**src/rtl/serializer.sv**
```systemverilog
// -----------------------------------------------------------------------------
// serializer
//   Parallel-to-serial converter. Accepts one DATA_W-bit word and shifts it out
//   MSB first, one bit per clock, with a per-bit valid strobe. A request can
//   ask for only the top data_mod_i bits of the word (0 = full word).
//
// Ports
//   clk_i          : clock, rising edge
//   srst_i         : synchronous reset, active low
//   data_i         : parallel word to send
//   data_mod_i     : number of bits to send from the MSB down (0 = DATA_W)
//   data_val_i     : request strobe for data_i / data_mod_i
//   ser_data_o     : serial bit (0 whenever ser_data_val_o is 0)
//   ser_data_val_o : serial bit valid
//   busy_o         : word in flight; requests are dropped while high
// -----------------------------------------------------------------------------
module serializer #(
    parameter  int DATA_W = 16,
    localparam int MOD_W  = $clog2(DATA_W)
) (
    input  logic              clk_i,
    input  logic              srst_i,
    input  logic [DATA_W-1:0] data_i,
    input  logic [MOD_W-1:0]  data_mod_i,
    input  logic              data_val_i,
    output logic              ser_data_o,
    output logic              ser_data_val_o,
    output logic              busy_o
);

    typedef enum logic {IDLE, SEND} state_t;

    // One extra bit so a full-word length (DATA_W) fits in the counter.
    localparam logic [MOD_W:0] FULL_LEN = (MOD_W+1)'(DATA_W);

    state_t            state;
    logic [DATA_W-1:0] shreg;   // bits still to be sent, next one at MSB
    logic [MOD_W:0]    cnt;     // bits remaining, including the one on the wire
    logic [MOD_W:0]    req_len;
    logic              req_ok;

    // Lengths 1 and 2 are not supported and the request is dropped outright.
    always_comb begin
        req_len = (data_mod_i == '0) ? FULL_LEN : {1'b0, data_mod_i};
        req_ok  = data_val_i
               && (data_mod_i != MOD_W'(1))
               && (data_mod_i != MOD_W'(2));
    end

    always_ff @(posedge clk_i) begin
        if (!srst_i) begin
            state          <= IDLE;
            shreg          <= '0;
            cnt            <= '0;
            ser_data_o     <= 1'b0;
            ser_data_val_o <= 1'b0;
            busy_o         <= 1'b0;
        end else begin
            case (state)
                IDLE: begin
                    if (req_ok) begin
                        // The MSB goes straight to the output register so
                        // it is on the wire the cycle after the accept.
                        state          <= SEND;
                        ser_data_o     <= data_i[DATA_W-1];
                        ser_data_val_o <= 1'b1;
                        busy_o         <= 1'b1;
                        shreg          <= data_i << 1;
                        cnt            <= req_len;
                    end
                end
                SEND: begin
                    if (cnt == (MOD_W+1)'(1)) begin
                        // Last bit was on the wire this cycle; the forced
                        // idle cycle that follows marks the word boundary.
                        state          <= IDLE;
                        ser_data_o     <= 1'b0;
                        ser_data_val_o <= 1'b0;
                        busy_o         <= 1'b0;
                        shreg          <= '0;
                        cnt            <= '0;
                    end else begin
                        ser_data_o <= shreg[DATA_W-1];
                        shreg      <= shreg << 1;
                        cnt        <= cnt - 1'b1;
                    end
                end
                default: begin
                    state          <= IDLE;
                    ser_data_o     <= 1'b0;
                    ser_data_val_o <= 1'b0;
                    busy_o         <= 1'b0;
                end
            endcase
        end
    end

endmodule

```
**config.mk**
```make
export PLATFORM = ihp-sg13g2
export DESIGN_NAME = serializer
export DESIGN_NICKNAME = d
export VERILOG_FILES = /design/src/rtl/serializer.sv
export SDC_FILE = /design/constraint.sdc
export NUM_CORES = 1
export LEC_CHECK = 0
export ABC_AREA = 1
export BUFFER_PORTS_ARGS = -buffer_cell sg13g2_buf_2
export CORE_MARGIN = 20
export CORE_UTILIZATION = 45
export DETAILED_ROUTE_END_ITERATION = 10
export PLACE_DENSITY = 0.67
export SLEW_MARGIN = 20
export SYNTH_ARGS = -nofsm -noshare
export SYNTH_HDL_FRONTEND = slang
export SYNTH_SLANG_ARGS = --single-unit
```
**constraint.sdc**
```tcl
create_clock -name clk_i -period 2.8 [get_ports clk_i]
set_clock_uncertainty 0.15 [all_clocks]
set_input_delay 0.28 -clock clk_i [delete_from_list [all_inputs] [get_ports clk_i]]
set_output_delay 0.28 -clock clk_i [all_outputs]
set_load 0.005 [all_outputs]
```
==> results.toml <==
[pwr]
ir_drop_v = 0.001835
leakagePower_nw = 138.5
p_seq_share_pct = 66.5
internal_power_mw = 0.5927
p_sw_share_pct = 20.74
p_per_area_nw_per_um2 = 259.3
total_power_mw = 0.7479
clock_power_share_pct = 18.9
p_switching_mw = 0.1551
p_comb_share_pct = 14.6

[final_layout]
fin_area_um2 = 2885
nets = 262
drive_gt1_share_pct = 15.97
syn2layout_area_growth_pct = 16.74
insertedDiodeCount = 0

[placed_design]
dpl_cell_area_um2 = 2807
hpwl_um = 3662
gp_congestion = 0.4834
numPortBuffers = 25

[floorplanning]
chipWidth_um = 114.1
placementRows = 18
initial_core_util_pct = 49.13
die_h_um = 114.1
tap_cells = 0
io_pins = 26
die-area_um2 = 13020
coreArea_um2 = 5030

[timing]
slew_headroom_pct = 91.48
timing.hold.ws_ps = 117.2
period_needed_ps = 1287
final_hold_viol_count = 0
setup_violations = 0
rsz0062_at_grt = "no"
drv_slew = 0
finalCritPeriodShare_pct = 45.98
max_slew.worst_pin.slew_ps = 213.7
drv_fanout = 0
fmax_mhz = 776.8
tns_ps = 0

[detailed_routing]
drt-initial-drc-count = 90
drt-pass1-iter-count = 4
drc_errors = 0
wl_metal3_um = 1950
wl_per_cell_um = 19.84
via_per_inst = 5.286
routed-wl-metal4_um = 177
metal2Wirelength_um = 2593
routed_wl_um = 4721
vias = 1258
ant_nets = 0

[synthesis]
ys.flop_type = "dfrbpq_1"
syn_inst = 185
synth_top_area_share_pct = 45.59
synth.top_cells.by_count = "nand2_1 (47), nor2_1 (36), dfrbpq_1 (23)"
yosys-top-cells-area = "dfrbpq_1 (46%), nand2_1 (14%), nor2_1 (11%), o21ai_1 (7.7%), nand3_1 (6.6%)"
yosysTopAreaCell = "dfrbpq_1"
syn-cell-area_um2 = 2471
synth_cell_types = 21
yosysMostFrequentCell = "nand2_1"
avgSynthCellArea_um2 = 13.36
seq_area_frac_synth_pct = 45.59
ys_warn_count = 1
synth_seq_cells = 23

[worst_setup_path]
reg2reg_to = "shreg[14]"
crit_buf_inv = 3
start_kind = "flop"
cpMaxStageDelayCell = "dfrbpq_1"
cp.required_ps = 2720
cp_max_fo = 8
cpMostUsedCell = "buf_1"
rr_worst_depth = 6
crit_arrival_ps = 1210
r2r-start = "state"
rrSetupSlack_ps = 1510
crit_chain = "inv_1 > nand2_2 > buf_1 > buf_1 > o21ai_1 > nor2_1"
worstSetupPathType = "flop to flop"
crit_family = "buffers and inverters"
worstSetupEndpointType = "flop"
critPathMaxStageDelay_ps = 290

[clocking]
cts_setup_buffers = 0
cts_made_buffers = 5
insertion_delay_ps = 190
h-tree-depth = 2
cts.hold.buffers_added = 0
clk_pin_slew_ps = 50
cts_tree = "done"
cts-root-buf = "buf_4"
cts_resized = 0
cts_buffer_depth = 2
clock_sinks = 23

[global_routing]
grt_pass1_vias = 1252
grt_use_total_pct = 5.414
grt_pass1_wl_um = 7567
antenna_found_initial = 0
grt_max_degree = 9
grt_remaining_overflow = 0

[job]
drv_cap = 0

[outcome]
status = "finished, final reports clean"

[hold_path]
min_to = "shreg[1]"
hold_start = "data_i[0]"
hold_depth = 3
hp-class = "input pin to flop"
[power groups by stage]
stage	combinational [mW]	sequential [mW]	clock [mW]
floorplan	0.0841	0.497	0
global placement	0.105	0.502	0
detailed placement	0.108	0.503	0
CTS	0.109	0.497	0.147
global route	0.124	0.499	0.160
finish	0.109	0.497	0.141
[layer usage]
| layer | vias to the layer above | GRT usage [%] | part of all wire (%) |
|---|---|---|---|
| Metal3 | 33 | 8.035 | 41 |
| Metal2 | 533 | 14.42 | 55 |
| Metal4 | 0 | 0 | 3.7 |
| Metal1 | 692 | - | - |
| Metal5 | - | 0 | 0 |
[worst max-delay path by stage]
stage	startpoint	endpoint	depth (start not counted)
floorplan	data_mod_i[3]	cnt[4]	8
global placement	data_mod_i[3]	ser_data_o	9
detailed placement	data_mod_i[3]	shreg[6]	9
CTS	state	shreg[6]	6
global route	state	shreg[15]	6
finish	state	shreg[14]	6
[worst reg2reg max path, delay by kind of cell (launching register included)]
kind,cells,stage delay (ps)
buf+inv,3,460
flops,1,290
simple gates,2,170
compound gates,1,90
[area by class of cell]
cell class                 count  area [um2]
inverter                       8       48.99
fill                         312        2145
clock inverter                 1       5.443
tie                           23       166.9
clock buffer                   5       72.58
multi-input combinational    140        1143
timing repair buffer          38       321.1
sequential                    23        1127
[kinds of logic (layout without fill, tap and decap cells)]
family | Yosys count | count (layout) | synth area share [%]
xor+xnor | 2 | 2 | 1.175
other cells | 1 | 23 | 0.2937
simple gates | 112 | 112 | 35.54
compound gates | 26 | 26 | 9.545
flops | 23 | 23 | 45.59
buf+inv | 21 | 52 | 7.856
[registers in the layout, indices dropped and copies added (netlist names)]
register,cells
cnt,5
busy_o,1
ser_data_o,1
state,1
shreg,15
[placed cells by master (no fill, tap or decap), types with 2 or more instances in the layout]
master / n
xnor2_1: 2
inv_2: 3
dfrbpq_1: 23
o21ai_1: 21
inv_1: 6
buf_4: 5
nor2_1: 36
tiehi: 23
buf_2: 25
buf_1: 13
nand3_1: 18
nand2_1: 47
a21oi_1: 5
nor2_2: 2
nor2b_1: 2
nand2_2: 3
[metrics by stage]
step | setup WS [ps] | utilization (%) | std cells
2_1_floorplan | 1717 | - | 207
3_3_place_gp | 1372 | 55.81 | 232
3_5_place_dp | 1345 | 55.81 | 232
4_1_cts | 1512 | 57.36 | 238
5_1_grt | 1402 | 57.36 | 238
6_report | 1513 | 57.36 | 238
(Power assumes the default switching activity.)
